### src/rtl/watchdog_reset_ctrl.sv
// Multi-channel watchdog: per-channel idle counters, a stretched system reset pulse with
// hold-off, per-channel early-warning flags and a sticky reset-cause record.
module watchdog_reset_ctrl #(
  parameter int unsigned NUM_CH        = 4,
  parameter int unsigned CNT_W         = 32,
  parameter int unsigned RST_PULSE_CYC = 16,
  parameter int unsigned HOLDOFF_CYC   = 64
) (
  input  logic              clk,
  input  logic              rst_n,
  input  logic [NUM_CH-1:0] ch_enable,
  input  logic [NUM_CH-1:0] ch_kick,
  input  logic [CNT_W-1:0]  cfg_timeout,
  input  logic [CNT_W-1:0]  cfg_warn,
  input  logic [NUM_CH-1:0] cause_clr,
  output logic [NUM_CH-1:0] warn,
  output logic [NUM_CH-1:0] reset_cause,
  output logic              reset_signal,
  output logic              busy
);

  localparam int unsigned TMR_MAX   = (RST_PULSE_CYC > HOLDOFF_CYC) ? RST_PULSE_CYC : HOLDOFF_CYC;
  localparam int unsigned TMR_W     = (TMR_MAX > 1) ? $clog2(TMR_MAX) : 1;
  localparam int unsigned PULSE_LD  = (RST_PULSE_CYC > 0) ? RST_PULSE_CYC - 1 : 0;
  localparam int unsigned HOLD_LD   = (HOLDOFF_CYC > 0) ? HOLDOFF_CYC - 1 : 0;

  typedef enum logic [1:0] {
    ST_IDLE    = 2'd0,
    ST_ASSERT  = 2'd1,
    ST_HOLDOFF = 2'd2
  } state_t;

  state_t            state_q, state_d;
  logic [TMR_W-1:0]  tmr_q, tmr_d;
  logic              reset_signal_d;
  logic              busy_d;
  logic [NUM_CH-1:0] cause_d;
  logic [CNT_W-1:0]  cnt_q [NUM_CH];
  logic [CNT_W-1:0]  cnt_d [NUM_CH];
  logic [NUM_CH-1:0] warn_d;
  logic [NUM_CH-1:0] expire_c;
  logic              warn_on_c;

  assign warn_on_c = (cfg_warn != '0) && (cfg_warn < cfg_timeout);

  // Per-channel counters; anything other than an unkicked, enabled channel in IDLE clears to 0.
  always_comb begin
    for (int i = 0; i < NUM_CH; i++) begin
      cnt_d[i]    = '0;
      warn_d[i]   = 1'b0;
      expire_c[i] = 1'b0;
      if ((state_q == ST_IDLE) && ch_enable[i] && !ch_kick[i]) begin
        if ((cfg_timeout != '0) && (cnt_q[i] == cfg_timeout - CNT_W'(1))) begin
          expire_c[i] = 1'b1;
        end else if (cnt_q[i] != '1) begin
          cnt_d[i] = cnt_q[i] + CNT_W'(1);
        end else begin
          cnt_d[i] = cnt_q[i];
        end
        warn_d[i] = warn_on_c && (cnt_d[i] >= cfg_warn);
      end
    end
  end

  // Pulse/hold-off sequencer.
  always_comb begin
    state_d        = state_q;
    tmr_d          = tmr_q;
    reset_signal_d = reset_signal;
    unique case (state_q)
      ST_IDLE: begin
        if (|expire_c) begin
          state_d        = ST_ASSERT;
          tmr_d          = TMR_W'(PULSE_LD);
          reset_signal_d = 1'b1;
        end
      end
      ST_ASSERT: begin
        if (tmr_q == '0) begin
          reset_signal_d = 1'b0;
          if (HOLDOFF_CYC > 0) begin
            state_d = ST_HOLDOFF;
            tmr_d   = TMR_W'(HOLD_LD);
          end else begin
            state_d = ST_IDLE;
          end
        end else begin
          tmr_d = tmr_q - TMR_W'(1);
        end
      end
      ST_HOLDOFF: begin
        if (tmr_q == '0) begin
          state_d = ST_IDLE;
        end else begin
          tmr_d = tmr_q - TMR_W'(1);
        end
      end
      default: begin
        state_d        = ST_IDLE;
        reset_signal_d = 1'b0;
      end
    endcase
  end

  assign busy_d  = (state_d != ST_IDLE);
  // Newly expiring channels win over a simultaneous clear of the same bit.
  assign cause_d = (reset_cause & ~cause_clr) | expire_c;

  always_ff @(posedge clk or negedge rst_n) begin
    if (!rst_n) begin
      state_q      <= ST_IDLE;
      tmr_q        <= '0;
      reset_signal <= 1'b0;
      busy         <= 1'b0;
      reset_cause  <= '0;
      warn         <= '0;
      for (int i = 0; i < NUM_CH; i++) begin
        cnt_q[i] <= '0;
      end
    end else begin
      state_q      <= state_d;
      tmr_q        <= tmr_d;
      reset_signal <= reset_signal_d;
      busy         <= busy_d;
      reset_cause  <= cause_d;
      warn         <= warn_d;
      for (int i = 0; i < NUM_CH; i++) begin
        cnt_q[i] <= cnt_d[i];
      end
    end
  end

endmodule

### config.mk
export PLATFORM = ihp-sg13g2
export DESIGN_NAME = watchdog_reset_ctrl
export DESIGN_NICKNAME = d
export VERILOG_FILES = /design/src/rtl/watchdog_reset_ctrl.sv
export SDC_FILE = /design/constraint.sdc
export NUM_CORES = 1
export LEC_CHECK = 0
export BUFFER_PORTS_ARGS = -buffer_cell sg13g2_buf_2
export CORE_UTILIZATION = 55
export CTS_CLUSTER_SIZE = 4
export DETAILED_ROUTE_END_ITERATION = 12
export GPL_ROUTABILITY_DRIVEN = 0
export GPL_TIMING_DRIVEN = 0
export PLACE_DENSITY = 0.73
export REMOVE_ABC_BUFFERS = 1
export SLEW_MARGIN = 40
export SYNTH_ARGS = -nofsm -noshare
export SYNTH_HDL_FRONTEND = slang
export SYNTH_SLANG_ARGS = --single-unit
### constraint.sdc
create_clock -name clk -period 2.26 [get_ports clk]
set_input_delay 0.113 -clock clk [delete_from_list [all_inputs] [get_ports clk]]
set_output_delay 0.113 -clock clk [all_outputs]
set_load 0.02 [all_outputs]
### ihp-sg13g2_excerpts/config.mk
# From ihp-sg13g2/config.mk (excerpt)
# A value set with ?= is a default, which the design's own settings replace.
export DONT_USE_CELLS += \
sg13g2_lgcp_1 \
sg13g2_sighold \
sg13g2_slgcp_1 \
sg13g2_dfrbp_2
export IO_PLACER_V ?= Metal2
export IO_PLACER_H ?= Metal3
export CORE_MARGIN ?= 17.5
export PLACE_DENSITY ?= 0.65
export MIN_ROUTING_LAYER    ?= Metal2
export MAX_ROUTING_LAYER    ?= Metal5
### ihp-sg13g2_excerpts/tech.lef
# From ihp-sg13g2/lef/sg13g2_tech.lef (excerpt)
LAYER Metal2
  TYPE ROUTING ;
  DIRECTION VERTICAL ;
  PITCH 0.48 ;
  WIDTH 0.20 ;
END Metal2
LAYER Metal3
  TYPE ROUTING ;
  DIRECTION HORIZONTAL ;
  PITCH 0.42 ;
  WIDTH 0.20 ;
END Metal3
LAYER Metal4
  TYPE ROUTING ;
  DIRECTION VERTICAL ;
  PITCH 0.48 ;
  WIDTH 0.20 ;
END Metal4
LAYER Metal5
  TYPE ROUTING ;
  DIRECTION HORIZONTAL ;
  PITCH 0.42 ;
  WIDTH 0.20 ;
END Metal5
# From ihp-sg13g2/lef/sg13g2_stdcell.lef (excerpt)
SITE CoreSite
  CLASS CORE ;
  SIZE 0.48 BY 3.78 ;
END CoreSite
### ihp-sg13g2_excerpts/setRC.tcl
# From ihp-sg13g2/setRC.tcl (excerpt)
# kohm/um and pF/um, for estimates until the routed wires are extracted.
set_layer_rc -layer Metal2 -resistance 2.53519E-03 -capacitance 1.69121E-04
set_layer_rc -layer Metal3 -resistance 1.54329E-03 -capacitance 1.82832E-04
set_layer_rc -layer Metal4 -resistance 6.31424E-04 -capacitance 1.66454E-04
set_layer_rc -layer Metal5 -resistance 6.84051E-04 -capacitance 8.57431E-05
set_wire_rc -signal -resistance 2.07259E-03 -capacitance 1.73072E-04
set_wire_rc -clock -resistance 2.48603E-03 -capacitance 1.44812E-04
### ihp-sg13g2_excerpts/cells.lib
/* An excerpt, not the whole library; the values are those that the flow read. It holds, for a
   selection of cell families, the type with the most instances after synthesis of the first run.
   Some cells of the worst setup path after synthesis of the first run are included. Delay tables
   are given for some arcs of that path. Everything else is left out. */
/* ihp-sg13g2/lib/sg13g2_stdcell_typ_1p20V_25C.lib */
library (sg13g2_stdcell_typ_1p20V_25C) {
  delay_model : table_lookup;
  capacitive_load_unit (1,pf);
  leakage_power_unit : "1pW";
  time_unit : "1ns";
  voltage_unit : "1V";
  nom_temperature : 25;
  nom_voltage : 1.2;
  operating_conditions (sg13g2_stdcell_typ_1p20V_25C) {
    process : 1;
    temperature : 25;
    voltage : 1.2;
  }
  lu_table_template (TIMING_DELAY_7x7ds1) {
    variable_1 : input_net_transition;
    variable_2 : total_output_net_capacitance;
  }
  cell (sg13g2_and2_1) {
    area : 9.072;
    pin (X) {
      direction : "output";
      function : "(A*B)";
      max_capacitance : 0.3;
      timing () {
        related_pin : "A";
        timing_sense : positive_unate;
        timing_type : combinational;
        cell_rise (TIMING_DELAY_7x7ds1) {
          index_1 ("0.0186, 0.0966, 0.174, 0.3294, 0.6408, 1.263, 2.5074");
          index_2 ("0.001, 0.0234, 0.039, 0.0648, 0.108, 0.18, 0.3");
          values ( \
            "0.0662975, 0.135082, 0.178785, 0.250414, 0.370133, 0.569514, 0.901405", \
            "0.0984872, 0.168245, 0.211872, 0.283658, 0.403311, 0.603293, 0.934841", \
            "0.119611, 0.190195, 0.234048, 0.305842, 0.425474, 0.624939, 0.957404", \
            "0.149466, 0.222967, 0.266575, 0.337999, 0.457728, 0.657588, 0.989787", \
            "0.189275, 0.270038, 0.31354, 0.384691, 0.503639, 0.703789, 1.03538", \
            "0.24278, 0.336912, 0.380839, 0.4522, 0.570777, 0.769751, 1.10164", \
            "0.314294, 0.430414, 0.478318, 0.550556, 0.670703, 0.870141, 1.2022" \
          );
        }
      }
    }
    pin (A) {
      direction : "input";
      capacitance : 0.00254256;
      rise_capacitance : 0.00254437;
      fall_capacitance : 0.00254074;
    }
    pin (B) {
      direction : "input";
      capacitance : 0.00253612;
      rise_capacitance : 0.0025895;
      fall_capacitance : 0.00248274;
    }
  }
  cell (sg13g2_buf_1) {
    area : 7.2576;
    cell_leakage_power : 110.317;
    pin (X) {
      direction : "output";
      function : "A";
      max_capacitance : 0.3;
    }
    pin (A) {
      direction : "input";
      capacitance : 0.00226339;
      rise_capacitance : 0.00229273;
      fall_capacitance : 0.00223405;
    }
  }
  cell (sg13g2_nor2_1) {
    area : 7.2576;
    cell_leakage_power : 82.9235;
    pin (Y) {
      direction : "output";
      function : "!(A+B)";
      max_capacitance : 0.3;
    }
    pin (A) {
      direction : "input";
      capacitance : 0.00304068;
      rise_capacitance : 0.00301218;
      fall_capacitance : 0.00306918;
    }
    pin (B) {
      direction : "input";
      capacitance : 0.00291906;
      rise_capacitance : 0.00299277;
      fall_capacitance : 0.00284534;
    }
  }
  cell (sg13g2_o21ai_1) {
    area : 9.072;
    cell_leakage_power : 126.64;
    pin (Y) {
      direction : "output";
      function : "!((A1+A2)*B1)";
      max_capacitance : 0.3;
      timing () {
        related_pin : "A1";
        timing_sense : negative_unate;
        timing_type : combinational;
        cell_rise (TIMING_DELAY_7x7ds1) {
          index_1 ("0.0186, 0.0966, 0.174, 0.3294, 0.6408, 1.263, 2.5074");
          index_2 ("0.001, 0.0234, 0.039, 0.0648, 0.108, 0.18, 0.3");
          values ( \
            "0.0668415, 0.223627, 0.330984, 0.508018, 0.804765, 1.29807, 2.12143", \
            "0.0953483, 0.256032, 0.363672, 0.540956, 0.837477, 1.33134, 2.15476", \
            "0.113884, 0.283765, 0.391799, 0.569293, 0.86581, 1.36012, 2.18272", \
            "0.14018, 0.334521, 0.447091, 0.626565, 0.923634, 1.41808, 2.24234", \
            "0.177062, 0.419033, 0.545726, 0.737104, 1.04045, 1.5361, 2.35958", \
            "0.230108, 0.545586, 0.69841, 0.92049, 1.25197, 1.76604, 2.59242", \
            "0.311662, 0.729801, 0.929623, 1.20332, 1.59581, 2.17108, 3.04503" \
          );
        }
      }
    }
    pin (A1) {
      direction : "input";
      capacitance : 0.00337155;
      rise_capacitance : 0.00346418;
      fall_capacitance : 0.00327892;
    }
    pin (A2) {
      direction : "input";
      capacitance : 0.0033406;
      rise_capacitance : 0.00352754;
      fall_capacitance : 0.00315366;
    }
    pin (B1) {
      direction : "input";
      capacitance : 0.00320963;
      rise_capacitance : 0.00329962;
      fall_capacitance : 0.00311964;
    }
  }
  cell (sg13g2_or3_1) {
    area : 12.7008;
    pin (X) {
      direction : "output";
      function : "(A+B+C)";
      max_capacitance : 0.3;
      timing () {
        related_pin : "A";
        timing_sense : positive_unate;
        timing_type : combinational;
        cell_fall (TIMING_DELAY_7x7ds1) {
          index_1 ("0.0186, 0.0966, 0.174, 0.3294, 0.6408, 1.263, 2.5074");
          index_2 ("0.001, 0.0234, 0.039, 0.0648, 0.108, 0.18, 0.3");
          values ( \
            "0.132965, 0.207909, 0.245782, 0.305111, 0.401713, 0.561634, 0.828192", \
            "0.159973, 0.235072, 0.273302, 0.332383, 0.429097, 0.589222, 0.855583", \
            "0.178827, 0.255109, 0.293378, 0.352727, 0.449475, 0.60967, 0.876495", \
            "0.206622, 0.286128, 0.324857, 0.384753, 0.481679, 0.642128, 0.908467", \
            "0.24427, 0.330144, 0.37013, 0.430836, 0.528326, 0.689079, 0.955634", \
            "0.289258, 0.387902, 0.430569, 0.492616, 0.591322, 0.751431, 1.01868", \
            "0.342983, 0.462711, 0.511699, 0.57969, 0.682165, 0.843963, 1.11106" \
          );
        }
      }
    }
    pin (A) {
      direction : "input";
      capacitance : 0.00259423;
      rise_capacitance : 0.00260481;
      fall_capacitance : 0.00258366;
    }
    pin (B) {
      direction : "input";
      capacitance : 0.00252763;
      rise_capacitance : 0.00256438;
      fall_capacitance : 0.00249088;
    }
    pin (C) {
      direction : "input";
      capacitance : 0.00240308;
      rise_capacitance : 0.00249939;
      fall_capacitance : 0.00230678;
    }
  }
}
== After elaboration in Yosys (flattened, before gate mapping) ==
Cells that the tools add are included.

* $add $sub $neg: 6
* $lt $le $gt $ge: 5
* Mux-type cells: 39
* Reductions and logical operators: 30
* Equality and inequality tests: 13
* Bitwise operators: 4

{| class="wikitable"
|+ Operator list
! operator !! number
|-
| 32-bit 2-to-1 mux || 16
|-
| 32-bit by 1-bit adder with 32-bit output, second input constant || 4
|-
| 32-bit == test || 4
|-
| 32-bit greater-or-equal comparator || 4
|-
| 32-bit inequality test, second input constant || 4
|-
| 32-bit nonzero test || 2
|-
| 32-bit < comparator || 1
|-
| 32-bit by 1-bit subtractor with 32-bit output, second input constant || 1
|-
| 6-bit 2-to-1 mux || 3
|-
| 6-bit case mux with 3 select lines || 1
|-
| 1-bit logical AND || 17
|-
| 1-bit 2-to-1 mux || 14
|-
| 6-bit zero test || 1
|-
| 2-bit 2-to-1 mux || 3
|-
| 2-bit case mux with 3 select lines || 1
|-
| 3-bit AND reduction || 2
|-
| 6-bit by 1-bit subtractor with 6-bit output, second input constant || 1
|-
| 4-bit bitwise AND || 1
|-
| 1-bit zero test || 4
|-
| 2-bit inequality test, second input constant || 2
|-
| 4-bit NOT || 1
|-
| 4-bit OR || 1
|-
| 4-bit OR reduction || 1
|-
| 1-bit case mux with 3 select lines || 1
|-
| 7 further kinds || 7
|}

* Register bits: 146
* Input port bits: 78
* Output and inout bits: 10
* Word-level logic and storage cells: 107

== Depth between registers and ports, before layout ==
Gate-level depths: netlist of the first run.

* Depth in word-level cells: 9
* Depth in mapped cells: 21
* Gate-level depth less buffers: 13

== Worst setup path before layout of the first run ==
Ideal clock, no wire load.

* Path type: input to register
* Start point: input cfg_timeout[0]
* End point: register warn[3]
* Stages: 17
* Slack: -78 ps
* Path buffers: 5
* Arrival time: 2211 ps
* Cells stage by stage: buf_4 or3_1 buf_4 buf_8 nor4_2 mux2_1 nor4_1 nand4_1 nor4_1 and2_1 buf_2 buf_2 a21o_1 a22oi_1 nor4_1 a22oi_1 o21ai_1

* Word-level cells in the longest chain between the ends: 8
* Elaborated cells on any way between the ends: 11

{| class="wikitable"
|+ Ends and longest elaborated chain
! what !! line !! source
|-
| start, declared || 13 || <nowiki>input logic [CNT_W-1:0] cfg_timeout,</nowiki>
|-
| 32-bit by 1-bit subtractor with 32-bit output || 53 || <nowiki>if ((cfg_timeout != '0) && (cnt_q[i] == cfg_timeout - CNT_W'(1))) begin</nowiki>
|-
| 32-bit == test || 53 ||
|-
| 1-bit logical AND || 53 ||
|-
| 32-bit 2-to-1 mux || 53 ||
|-
| 32-bit 2-to-1 mux || 52 || <nowiki>if ((state_q == ST_IDLE) && ch_enable[i] && !ch_kick[i]) begin</nowiki>
|-
| 32-bit greater-or-equal comparator || 60 || <nowiki>warn_d[i] = warn_on_c && (cnt_d[i] >= cfg_warn);</nowiki>
|-
| 1-bit logical AND * || 60 ||
|-
| 1-bit 2-to-1 mux * || 52 ||
|-
| named net warn_d[3] || 40 || <nowiki>logic [NUM_CH-1:0] warn_d;</nowiki>
|-
| end signal, assigned || 126 || <nowiki>warn <= warn_d;</nowiki>
|-
| end, declared || 16 || <nowiki>output logic [NUM_CH-1:0] warn,</nowiki>
|}

The timed path passes the listed nets; every way through them passes the cells marked *. The select of a mux whose other input is x is not followed.
A chain may end at the register's enable or synchronous reset.

== Worst setup path in the final report of the first run ==
* Start point: input cfg_timeout[13]
* End point: register warn[1]

Same word-level chain as after synthesis.

== The excerpt's cells in the synthesized netlist of the first run ==
{| class="wikitable"
|+ Cells by type
! cell type !! number !! area of all instances (sq um)
|-
| buf_1 || 308 || 2235.3
|-
| nor2_1 || 268 || 1945.0
|-
| o21ai_1 || 252 || 2286.1
|-
| and2_1 || 65 || 589.7
|-
| or3_1 || 29 || 368.3
|-
| types not in the excerpt (33) || 2091 || 27430.4
|-
| total || 3013 || 34854.9
|}

== Cell delays on the worst setup path before layout of the first run ==
Ideal clock, no wire load.

* Path type: input to register
* Input arrival: 0.1130 ns

{| class="wikitable"
|+ Arc by arc
! cell type !! timing arc !! edge in and out !! input slew (ns) !! load (pF) !! arc delay (ns) !! output arrival (ns)
|-
| buf_4 || A to X || fall to fall || 0.0000 || 0.0257 || 0.0706 || 0.1836
|-
| or3_1 || A to X || fall to fall || 0.0338 || 0.0036 || 0.1468 || 0.3304
|-
| buf_4 || A to X || fall to fall || 0.0361 || 0.0198 || 0.0839 || 0.4142
|-
| buf_8 || A to X || fall to fall || 0.0306 || 0.0418 || 0.0832 || 0.4974
|-
| nor4_2 || B to Y || fall to rise || 0.0314 || 0.0213 || 0.2326 || 0.7300
|-
| mux2_1 || S to X || rise to fall || 0.2384 || 0.0061 || 0.2209 || 0.9510
|-
| nor4_1 || A to Y || fall to rise || 0.0446 || 0.0031 || 0.1498 || 1.1008
|-
| nand4_1 || C to Y || rise to fall || 0.1173 || 0.0030 || 0.1262 || 1.2270
|-
| nor4_1 || B to Y || fall to rise || 0.0788 || 0.0055 || 0.1838 || 1.4107
|-
| and2_1 || A to X || rise to rise || 0.1577 || 0.0027 || 0.1204 || 1.5311
|-
| buf_2 || A to X || rise to rise || 0.0301 || 0.0176 || 0.0870 || 1.6181
|-
| buf_2 || A to X || rise to rise || 0.0475 || 0.0307 || 0.1158 || 1.7339
|-
| a21o_1 || B1 to X || rise to rise || 0.0734 || 0.0032 || 0.0833 || 1.8172
|-
| a22oi_1 || A2 to Y || rise to fall || 0.0351 || 0.0030 || 0.0635 || 1.8806
|-
| nor4_1 || A to Y || fall to rise || 0.0541 || 0.0031 || 0.1522 || 2.0328
|-
| a22oi_1 || A1 to Y || rise to fall || 0.1170 || 0.0033 || 0.0927 || 2.1255
|-
| o21ai_1 || A1 to Y || fall to rise || 0.0624 || 0.0014 || 0.0857 || 2.2112
|}

* Arrival time: 2.2112 ns
* Data required time: 2.1330 ns
* Slack: -0.0782 ns

==> results of run 1 <==
==> layer usage <==
| layer | global-route usage | share of wire |
|---|---|---|
| Metal5 | 0.00186 | 0.017 |
| Metal4 | 0.0458 | 0.18 |
| Metal3 | 0.271 | 0.41 |
| Metal2 | 0.408 | 0.39 |
==> power groups by stage <==
stage | clock network, mW | logic [mW] | registers [mW]
after global placement | 0 | 0.672 | 3.53
after floorplan | 0 | 0.345 | 3.52
after global routing | 3.34 | 0.969 | 3.48
after detailed placement | 0 | 0.765 | 3.51
final | 3.23 | 0.928 | 3.48
after CTS | 3.21 | 0.846 | 3.48
==> critical path, stage by stage <==
cell	delay, ns
buf_8	0.07
buf_8	0.07
nor4_2	0.21
and4_2	0.30
buf_8	0.11
buf_2	0.09
buf_1	0.09
buf_1	0.13
nand2_2	0.13
and3_1	0.14
nor3_2	0.09
and4_1	0.19
nand4_1	0.17
buf_4	0.14
buf_16	0.07
mux2_1	0.12
or4_1	0.24
or4_1	0.21
o21ai_1	0.17
a21o_1	0.15
==> cell type report <==
type | instances | area share
clock buffers | 49 | 0.0368
repair buffers | 703 | 0.181
flip-flops and latches | 146 | 0.176
multi-input cells | 2299 | 0.585
inverters | 146 | 0.0195
clock inverters | 14 | 0.00186
==> layout by cell type, fill, tap and decap left out, types with 85 or more instances in the layout <==
cell type	instances
a22oi_1	88
nor2b_1	85
nor3_1	113
dfrbpq_1	124
xnor2_1	118
nand3_1	151
inv_1	159
nand2_1	189
buf_8	86
nor2_1	245
nand4_1	110
buf_2	168
o21ai_1	252
a21oi_1	223
buf_1	403
==> state kept, by name (all words and copies together) (netlist names) <==
| register | cells |
|---|---|
| cnt_q | 128 |
| busy | 1 |
| state_q | 2 |
| reset_signal | 1 |
| reset_cause | 4 |
| tmr_q | 6 |
| warn | 4 |
==> path summary, 6_finish.rpt <==
path | startpoint | to | slack (ns) | depth (start not counted)
worst min-delay path | ch_enable[1] | reset_cause[1]$_DFF_PN0_ | 0.05 | 5
max in group asynchronous | rst_n | tmr_q[5]$_DFFE_PN0P_ | 1.14 | 6
min in group asynchronous | rst_n | cnt_q[44]$_DFF_PN0_ | 0.21 | 2
worst min register to register | reset_signal$_DFFE_PN0P_ | reset_signal$_DFFE_PN0P_ | 0.29 | 2
worst max-delay path | cfg_timeout[13] | warn[1]$_DFF_PN0_ | -0.49 | 20
worst max register to register | cnt_q[83]$_DFF_PN0_ | warn[1]$_DFF_PN0_ | -0.39 | 14
==> timing repair <==
item | 4_1_cts | 5_1_grt
setup buffers | 242 | 119
endpoints found under the hold margin | 8 | 0
gates resized for setup | 324 | 147
cloned | 0 | 0
endpoints found under the setup margin | 145 | 132
pin swaps | 113 | 103
hold buffers | 8 | 0
==> synth_stat cells, types with 14 or more instances <==
cell	instances	share of area
buf_1	308	0.064
nor2_1	268	0.056
o21ai_1	252	0.066
a21oi_1	240	0.062
nand2_1	207	0.043
nand3_1	151	0.039
dfrbpq_1	146	0.21
inv_1	146	0.023
nor3_1	131	0.034
xnor2_1	118	0.049
nand4_1	110	0.034
a22oi_1	88	0.027
nor2b_1	88	0.023
nor4_1	76	0.024
buf_2	70	0.018
nand2b_1	68	0.018
and2_1	65	0.017
or2_1	56	0.015
a21o_1	55	0.020
xor2_1	55	0.023
a221oi_1	50	0.021
mux2_1	50	0.026
and3_1	38	0.014
or3_1	29	0.011
buf_4	28	0.012
and4_1	26	0.011
or4_1	23	0.0096
nand3b_1	19	0.0069
buf_8	14	0.0095
==> kinds of logic after synthesis <==
family / count (synthesis) / share of synthesized area
simple gates: 1387 / 0.370
compound gates: 689 / 0.198
buf+inv: 568 / 0.129
xor+xnor: 173 / 0.0720
flops: 146 / 0.205
mux: 50 / 0.0260
==> impl_metrics.sql, run 1 <==
INSERT INTO impl_metrics (metric_group, metric, value, unit) VALUES
('sta', 'timing_max_transition_violations_final', '0', ''),
('clock_network', 'worstSkewPairLatency', '0.39', 'ns'),
('synthesis', 'synth.cell_area', '34900', 'µm²'),
('floorplan', 'start_util', '0.557', ''),
('sta', 'max_clock_freq', '364', 'MHz'),
('sta', 'fin_skew', '0.0113', 'ns'),
('sta', 'timing.max_slew.rel_slack', '0.718', ''),
('sta', 'tightestPinTransition', '0.707', 'ns'),
('placed_design', 'dp.cells', '2958', ''),
('clock_network', 'cts_tree', 'built', ''),
('final_layout', 'n_antenna_cell', '0', ''),
('routing', 'route.detailed.vias_per_inst', '7.72', ''),
('clock_network', 'clock_path_buffers', '3', ''),
('routing', 'drt_first_iter_violations', '3327', ''),
('clock_network', 'clock-root-buffer', 'buf_8', ''),
('setup_path', 'startpoint_type_of_the_worst_setup_path', 'input port', ''),
('routing', 'route.metal3.wl', '48200', 'µm'),
('floorplan', 'die-width', '287', 'µm'),
('routing', 'remaining_drc_errors', '0', ''),
('clock_network', 'ctsHtreeMaxLevel', '5', ''),
('grt', 'track_usage', '0.177', ''),
('power_and_ir_drop', 'power_leakage', '1640', 'nW'),
('power_and_ir_drop', 'p_int', '5.94', 'mW'),
('routing', 'route.final.wire_length', '117000', 'µm'),
('synthesis', 'synth_seq_area_share', '0.205', ''),
('grt', 'grt_max_degree', '17', ''),
('routing', 'antenna_violating_nets_post_route', '0', ''),
('floorplan', 'die_y', '287', 'µm'),
('power_and_ir_drop', 'netSwitchingFraction', '0.223', ''),
('floorplan', 'fp.dieArea', '82200', 'µm²'),
('placed_design', 'placement.io_buffers', '87', ''),
('final_layout', 'final_net_count', '3423', ''),
('final_layout', 'fraction_of_layout_instances_using_a_drive_strength_above_1', '0.158', ''),
('clock_network', 'clk_pin_slew_worst_paths', '0.03', 'ns'),
('setup_path', 'critical_path_class', 'in -> reg', ''),
('sta', 'final.period_utilization', '1.22', ''),
('sta', 'report.final.setup_viol', '58', ''),
('final_layout', 'final_util', '0.653', ''),
('power_and_ir_drop', 'vdd_ir_drop_max', '9.68', 'mV'),
('placed_design', 'pre_cts_slack', '-2.13', 'ns'),
('grt', 'grt-ovfl-total', '0', ''),
('routing', 'via_total_after_detailed_routing', '25900', ''),
('worst_hold_path', 'hold_path.class', 'in -> reg', ''),
('power_and_ir_drop', 'share_seq_of_total_power', '0.456', ''),
('sta', 'setup_repair_after_global_routing_missed_its_margin', 'true', ''),
('setup_path', 'setup.worst_path.end_class', 'register', ''),
('run', 'cap_violations', '0', ''),
('status', 'outcome', 'finished with violations', ''),
('power_and_ir_drop', 'power.density_cell_area', '187', 'nW/µm²'),
('routing', 'detail_route.first_pass.iterations', '5', ''),
('floorplan', 'taps', '0', ''),
('sta', 'layout_setup_ws', '-0.487', 'ns'),
('routing', 'detailroute.wirelength.metal4', '21300', 'µm'),
('setup_path', 'cp_data_arrival_time', '3.01', 'ns'),
('synthesis', 'synth-main-ff-cell', 'dfrbpq_1', ''),
('floorplan', 'core', '62600', 'µm²'),
('final_layout', 'sequential_cell_area', '7190', 'µm²'),
('final_layout', 'post-route-cell-area', '40900', 'µm²'),
('sta', 'whs', '0.0453', 'ns'),
('power_and_ir_drop', 'clock_power_share', '0.423', ''),
('status', 'violations_in_the_final_reports', 'max-fanout violations, negative setup slack', ''),
('sta', 'drv_fanout', '1', ''),
('clock_network', 'cts.sinks', '146', ''),
('final_layout', 'multi_input_comb_area', '23900', 'µm²'),
('grt', 'initial_antenna_violation_count', '0', ''),
('placed_design', 'placed_instance_area', '34000', 'µm²'),
('setup_path', 'path_max_fanout', '5', ''),
('synthesis', 'postSynthAreaPerCell', '11.6', 'µm²'),
('final_layout', 'post_layout_nonfiller_instances', '3357', ''),
('sta', 'totalNegativeSetupSlack', '-8.72', 'ns'),
('synthesis', 'post_synthesis_instance_total', '3013', '');
Power figures use the tool's default switching activity.
==> run 2: changes to the inputs <==
RECOVER_POWER = 50   (was unset)
==> run 2 against run 1 <==
The run still ends with max-fanout violations, negative setup slack unresolved. Critical path depth down 2. Worst setup slack worse by 0.0016 ns. Non-clock buffer count unchanged. Die area unchanged. Cell area about the same. Largest power group unchanged. First-iteration DRC count up 1.3%. Clock skew up 0.00099 ns. Largest cell class unchanged. Combinational power about the same.
==> impl_metrics.sql, run 2 (same netlist as run 1, synthesis figures left out) <==
INSERT INTO impl_metrics (metric_group, metric, value, unit) VALUES
('floorplan', 'io_pins', '88', ''),
('floorplan', 'fp.dieArea', '82200', 'µm²'),
('floorplan', 'die-width', '287', 'µm'),
('final_layout', 'n_antenna_cell', '0', ''),
('grt', 'number_of_global_route_vias_before_repair', '22600', ''),
('clock_network', 'clk_pin_slew_worst_paths', '0.03', 'ns'),
('clock_network', 'cts_tree', 'built', ''),
('status', 'violations_in_the_final_reports', 'max-fanout violations, negative setup slack', ''),
('final_layout', 'final_util', '0.653', ''),
('grt', 'track_usage', '0.177', ''),
('floorplan', 'die_y', '287', 'µm'),
('power_and_ir_drop', 'total_power', '7.65', 'mW'),
('setup_path', 'crit_path_max_incr_delay', '0.30', 'ns'),
('placed_design', 'dp.cells', '2958', ''),
('floorplan', 'taps', '0', ''),
('sta', 'timing_max_transition_violations_final', '0', ''),
('sta', 'fin_skew', '0.0123', 'ns'),
('sta', 'layout_setup_ws', '-0.489', 'ns'),
('final_layout', 'fraction_of_layout_instances_using_a_drive_strength_above_1', '0.154', ''),
('routing', 'antenna_violating_nets_post_route', '0', ''),
('worst_hold_path', 'min-delay-start', 'ch_kick[3]', ''),
('routing', 'drt_first_iter_violations', '3371', ''),
('setup_path', 'worst-endpoint-required', '2.52', 'ns'),
('setup_path', 'setup.worst_path.end_class', 'register', ''),
('grt', 'grt-ovfl-total', '0', ''),
('setup_path', 'cp_data_arrival_time', '3.01', 'ns'),
('clock_network', 'clock_path_buffers', '3', ''),
('setup_path', 'path_cells', 'buf_2, buf_8, nor4_2, and4_2, buf_8, buf_2, buf_8, nand3_1, a22oi_1, and3_1, nand4_1, nor4_2, nand2_2, mux2_1, or4_1, a221oi_1, o21ai_1, a21oi_1', ''),
('floorplan', 'rows', '66', ''),
('sta', 'max_clock_freq', '364', 'MHz'),
('setup_path', 'timing.critical_path.slowest_stage_cell', 'and4_2', ''),
('final_layout', 'largest_reg_flops', '128', ''),
('power_and_ir_drop', 'vdd_ir_drop_max', '9.66', 'mV'),
('placed_design', 'place.detailed.hpwl', '86400', 'µm'),
('final_layout', 'num-fill-cells', '3106', ''),
('setup_path', 'r2r_cells', '15', ''),
('clock_network', 'clock-root-buffer', 'buf_8', ''),
('sta', 'hold_violations', '0', ''),
('clock_network', 'ctsHtreeMaxLevel', '5', ''),
('sta', 'report.final.setup_viol', '50', ''),
('final_layout', 'final_net_count', '3423', ''),
('setup_path', 'critical_path.most_common_cell', 'buf_8', ''),
('run', 'cap_violations', '0', ''),
('setup_path', 'critical_path_class', 'in -> reg', ''),
('final_layout', 'post_layout_nonfiller_instances', '3357', ''),
('routing', 'route.detailed.vias_per_inst', '7.71', ''),
('sta', 'drv_fanout', '1', ''),
('routing', 'route.final.wire_length', '118000', 'µm'),
('worst_hold_path', 'hold_path.class', 'in -> reg', ''),
('final_layout', 'registers.top_by_ff_count', 'cnt_q', ''),
('sta', 'final.period_utilization', '1.22', ''),
('routing', 'via_total_after_detailed_routing', '25900', ''),
('sta', 'tightestPinTransition', '0.677', 'ns'),
('worst_hold_path', 'worstHoldPathCells', '3', ''),
('setup_path', 'startpoint_type_of_the_worst_setup_path', 'input port', ''),
('sta', 'layout_min_cycle_time', '2.75', 'ns'),
('final_layout', 'most-common-layout-cells', 'buf_1 (414), o21ai_1 (252), nor2_1 (245)', ''),
('setup_path', 'reg2reg_slack', '-0.38', 'ns'),
('floorplan', 'core', '62600', 'µm²'),
('placed_design', 'placement.io_buffers', '87', ''),
('placed_design', 'pre_cts_slack', '-2.13', 'ns'),
('setup_path', 'path_max_fanout', '8', ''),
('sta', 'setup_repair_after_global_routing_missed_its_margin', 'true', ''),
('grt', 'initial_antenna_violation_count', '0', ''),
('clock_network', 'worstSkewPairLatency', '0.39', 'ns'),
('power_and_ir_drop', 'power_leakage', '1640', 'nW'),
('setup_path', 'worstSetupStartpoint', 'cfg_timeout[11]', ''),
('setup_path', 'worstReg2RegStart', 'cnt_q[117]$_DFF_PN0_', ''),
('clock_network', 'cts.sinks', '146', ''),
('final_layout', 'reg_top3', 'cnt_q: 128 flops, tmr_q: 6 flops', ''),
('clock_network', 'cts_buffers', '49', ''),
('power_and_ir_drop', 'power.density_cell_area', '187', 'nW/µm²'),
('grt', 'grt_first_pass_wirelength', '168000', 'µm'),
('sta', 'timing.max_slew.rel_slack', '0.730', ''),
('grt', 'grt_max_degree', '17', ''),
('floorplan', 'start_util', '0.557', ''),
('status', 'outcome', 'finished with violations', ''),
('routing', 'remaining_drc_errors', '0', ''),
('final_layout', 'area_growth', '17.3', '%'),
('routing', 'wl_per_cell', '35.1', 'µm'),
('routing', 'detail_route.first_pass.iterations', '7', ''),
('final_layout', 'layout.cells.most_common', 'buf_1', '');
==> run 2: cell types whose count changed in the layout (fill, tap and decap cells not counted) <==
cell | before | now
buf_1 | 403 | 414
buf_2 | 168 | 157
==> run 2: layout make-up <==
cell class	count	area, µm²	area share
Multi-Input combinational cell	2299	23900	0.585
Clock buffer	49	1500	0.0368
Sequential cell	146	7190	0.176
Timing Repair Buffer	703	7400	0.181
Clock inverter	14	76.2	0.00186
Inverter	146	797	0.0195
==> run 2: what timing repair did <==
item,CTS,global route
pin swaps,113,103
setup endpoints to repair,145,132
gates resized for setup,324,147
setup buffers,242,119
hold buffers,8,0
endpoints found under the hold margin,8,0
==> run 2: path summary, 6_finish.rpt <==
path                                            end
min in group asynchronous       cnt_q[44]$_DFF_PN0_
min reg2reg                reset_signal$_DFFE_PN0P_
max reg2reg                       warn[0]$_DFF_PN0_
min                        reset_cause[3]$_DFF_PN0_
max in group asynchronous      tmr_q[5]$_DFFE_PN0P_
max                               warn[2]$_DFF_PN0_
==> run 2: through the flow <==
stage | hold slack, ns | area [µm²] | setup TNS [ns]
3_5_place_dp | 0.262 | 34000 | -236.31
5_1_grt | 0.0196 | 40900 | -9.93
3_3_place_gp | 0.259 | 31900 | -446.43
2_1_floorplan | 0.194 | 31200 | -155.03
6_report | 0.0450 | 40900 | -8.47
4_1_cts | 0.00656 | 39300 | -1.86
==> run 2: metal layers <==
metal,share of wire,track usage,up-vias,routed length [µm]
Metal2,0.39,0.408,11600,46000
Metal5,0.015,0.00186,-,1720
Metal3,0.41,0.271,2873,48700
Metal4,0.18,0.0458,233,21200
Metal1,-,-,11200,-
==> run 2: critical path: cells and delay by family <==
| family | cells | cell delay [ns] |
|---|---|---|
| simple gates | 8 | 1.57 |
| mux | 1 | 0.17 |
| buf+inv | 5 | 0.47 |
| compound gates | 4 | 0.68 |
==> run 2: power breakdown <==
part	internal, mW	switching (mW)
logic	0.332	0.596
registers	3.48	0.0000000000000000310
clock network	2.12	1.11
==> run 3: changes to the inputs <==
RECOVER_POWER = 100   (was 50)
==> run 3 against run 2 <==
The flow still finishes with violations (max-fanout violations, negative setup slack). Cell area shrank 0.28%. Highest routed layer unchanged. Power shrank 0.12%. Critical endpoint is now warn[3]$_DFF_PN0_. Fmax shrank 0.51%. Cell count is the same.
==> impl_metrics.sql, run 3 (same netlist as run 1, synthesis figures left out) <==
INSERT INTO impl_metrics (metric_group, metric, value, unit) VALUES
('final_layout', 'final_util', '0.651', ''),
('floorplan', 'fp.dieArea', '82200', 'µm²'),
('power_and_ir_drop', 'p_int', '5.94', 'mW'),
('floorplan', 'die_y', '287', 'µm'),
('grt', 'track_usage', '0.177', ''),
('clock_network', 'worstSkewPairLatency', '0.39', 'ns'),
('setup_path', 'worst-endpoint-required', '2.50', 'ns'),
('power_and_ir_drop', 'total_power', '7.64', 'mW'),
('worst_hold_path', 'hold_path.class', 'in -> reg', ''),
('final_layout', 'registers.top_by_ff_count', 'cnt_q', ''),
('setup_path', 'cp_data_arrival_time', '3.00', 'ns'),
('floorplan', 'die-width', '287', 'µm'),
('sta', 'timing_max_transition_violations_final', '0', ''),
('power_and_ir_drop', 'clock_power_share', '0.422', ''),
('floorplan', 'taps', '0', ''),
('floorplan', 'core', '62600', 'µm²'),
('final_layout', 'fraction_of_layout_instances_using_a_drive_strength_above_1', '0.152', ''),
('status', 'violations_in_the_final_reports', 'max-fanout violations, negative setup slack', ''),
('power_and_ir_drop', 'netSwitchingFraction', '0.222', ''),
('final_layout', 'reg_top3', 'cnt_q: 128 flops, tmr_q: 6 flops', ''),
('sta', 'max_clock_freq', '362', 'MHz'),
('setup_path', 'crit_path_max_incr_delay', '0.30', 'ns'),
('floorplan', 'start_util', '0.557', ''),
('clock_network', 'cts_tree', 'built', ''),
('final_layout', 'area_growth', '17.0', '%'),
('grt', 'number_of_global_route_vias_before_repair', '22600', ''),
('power_and_ir_drop', 'sw_power', '1.70', 'mW'),
('routing', 'antenna_violating_nets_post_route', '0', ''),
('routing', 'drt_first_iter_violations', '3548', ''),
('sta', 'final.period_utilization', '1.22', ''),
('setup_path', 'timing.critical_path.slowest_stage_cell', 'and4_2', ''),
('final_layout', 'n_antenna_cell', '0', ''),
('sta', 'fin_skew', '0.0116', 'ns'),
('power_and_ir_drop', 'vdd_ir_drop_max', '9.68', 'mV'),
('final_layout', 'num-fill-cells', '3121', ''),
('power_and_ir_drop', 'combPwrFrac', '0.122', ''),
('final_layout', 'final_net_count', '3423', ''),
('setup_path', 'path_max_fanout', '4', ''),
('sta', 'totalNegativeSetupSlack', '-15.61', 'ns'),
('sta', 'layout_min_cycle_time', '2.76', 'ns'),
('sta', 'drv_fanout', '1', ''),
('placed_design', 'pre_cts_slack', '-2.13', 'ns'),
('clock_network', 'cts_buffers', '49', ''),
('clock_network', 'ctsHtreeMaxLevel', '5', ''),
('grt', 'initial_antenna_violation_count', '0', ''),
('sta', 'layout_setup_ws', '-0.503', 'ns'),
('grt', 'grt-ovfl-total', '0', ''),
('final_layout', 'most-common-layout-cells', 'buf_1 (419), o21ai_1 (252), nor2_1 (245)', ''),
('routing', 'route.detailed.vias_per_inst', '7.71', ''),
('sta', 'tightestPinTransition', '0.585', 'ns'),
('status', 'outcome', 'finished with violations', ''),
('setup_path', 'startpoint_type_of_the_worst_setup_path', 'input port', ''),
('power_and_ir_drop', 'share_seq_of_total_power', '0.456', ''),
('setup_path', 'cp_top_delay_family', 'simple AND/OR/NAND/NOR gates', ''),
('run', 'cap_violations', '0', ''),
('clock_network', 'clk_pin_slew_worst_paths', '0.03', 'ns'),
('grt', 'grt_first_pass_wirelength', '168000', 'µm'),
('placed_design', 'placement.io_buffers', '87', ''),
('routing', 'via_total_after_detailed_routing', '25900', ''),
('routing', 'remaining_drc_errors', '0', ''),
('floorplan', 'io_pins', '88', ''),
('power_and_ir_drop', 'power.density_cell_area', '187', 'nW/µm²'),
('setup_path', 'critical_path.n_buffers_inverters', '9', ''),
('floorplan', 'rows', '66', ''),
('routing', 'detail_route.first_pass.iterations', '7', ''),
('final_layout', 'sequential_cell_area', '7190', 'µm²'),
('routing', 'route.final.wire_length', '117000', 'µm'),
('clock_network', 'clock_path_buffers', '3', ''),
('final_layout', 'largest_reg_flops', '128', ''),
('grt', 'grt_max_degree', '17', ''),
('setup_path', 'setup.worst_path.end_class', 'register', ''),
('final_layout', 'layout.cells.most_common', 'buf_1', ''),
('clock_network', 'cts.sinks', '146', ''),
('sta', 'hold_violations', '0', ''),
('final_layout', 'multi_input_comb_area', '23900', 'µm²'),
('power_and_ir_drop', 'power_leakage', '1650', 'nW'),
('setup_path', 'path_cells', 'buf_2, buf_8, nor4_2, and4_2, buf_8, buf_2, buf_1, buf_1, a21oi_1, nor4_2, or2_1, nor4_2, buf_2, and2_2, buf_8, buf_1, or2_1, a22oi_1, nand3_1, o21ai_1, a22oi_1, o21ai_1', ''),
('sta', 'setup_repair_after_global_routing_missed_its_margin', 'true', ''),
('sta', 'timing.max_slew.rel_slack', '0.767', ''),
('clock_network', 'clock-root-buffer', 'buf_8', ''),
('placed_design', 'place.detailed.hpwl', '86400', 'µm'),
('routing', 'wl_per_cell', '35.0', 'µm'),
('setup_path', 'critical_path_class', 'in -> reg', ''),
('sta', 'report.final.setup_viol', '116', '');
run 3: path summary, 6_finish.rpt:
check                                               from                        to  slack [ns]  cells after the start
max in group asynchronous                          rst_n      tmr_q[5]$_DFFE_PN0P_        1.11                      6
worst min register to register  reset_signal$_DFFE_PN0P_  reset_signal$_DFFE_PN0P_        0.29                      2
worst min-delay path                        ch_enable[1]  reset_cause[1]$_DFF_PN0_        0.04                      5
min in group asynchronous                          rst_n       cnt_q[44]$_DFF_PN0_        0.24                      2
worst max-delay path                     cfg_timeout[11]         warn[3]$_DFF_PN0_       -0.50                     22
worst max register to register        cnt_q[5]$_DFF_PN0_         warn[3]$_DFF_PN0_       -0.39                     17
run 3: stage by stage:
| step | std cells | hold slack [ns] | cell area [µm²] |
|---|---|---|---|
| global route | 3357 | 0.0196 | 40800 |
| floorplan | 2591 | 0.194 | 31200 |
| detailed placement | 2958 | 0.262 | 34000 |
| CTS | 3256 | 0.00656 | 39300 |
| finish | 3357 | 0.0418 | 40800 |
| global placement | 2678 | 0.259 | 31900 |
run 3: cell type report:
class / instances / share of cell area
multi-input combinational: 2299 / 0.586
clock buffer: 49 / 0.0369
sequential: 146 / 0.176
clock inverter: 14 / 0.00187
timing repair buffer: 703 / 0.179
inverter: 146 / 0.0195
run 3: per-layer routing:
| metal | routed length [µm] | share of wire | track usage | vias to the layer above |
|---|---|---|---|---|
| Metal5 | 1680 | 0.014 | 0.00186 | - |
| Metal4 | 21300 | 0.18 | 0.0458 | 218 |
| Metal3 | 48500 | 0.41 | 0.271 | 2890 |
| Metal2 | 46000 | 0.39 | 0.408 | 11600 |
| Metal1 | - | - | - | 11200 |
run 3: worst reg2reg max path, stage by stage (launching register included):
cell      delay, ns
dfrbpq_2       0.20
buf_8          0.08
nand4_1        0.11
buf_4          0.12
nor4_2         0.17
buf_2          0.15
buf_8          0.09
and4_2         0.23
buf_8          0.11
nor2_1         0.08
nand3_1        0.07
nand3_1        0.17
buf_1          0.12
a221oi_1       0.26
nand2_2        0.09
nor4_2         0.15
a22oi_1        0.17
o21ai_1        0.15
run 3: power groups by stage:
stage,clock network [mW],logic [mW],registers [mW]
3_5_place_dp,0,0.765,3.51
5_1_grt,3.34,0.968,3.48
3_3_place_gp,0,0.672,3.53
6_report,3.22,0.929,3.48
4_1_cts,3.21,0.846,3.48
2_1_floorplan,0,0.345,3.52
run 3: repair_timing:
item | 4_1_cts | 5_1_grt
setup endpoints to repair | 145 | 132
hold endpoints to repair | 8 | 0
pin swaps | 113 | 103
hold buffers | 8 | 0
gates resized for setup | 324 | 147
setup buffers | 242 | 119
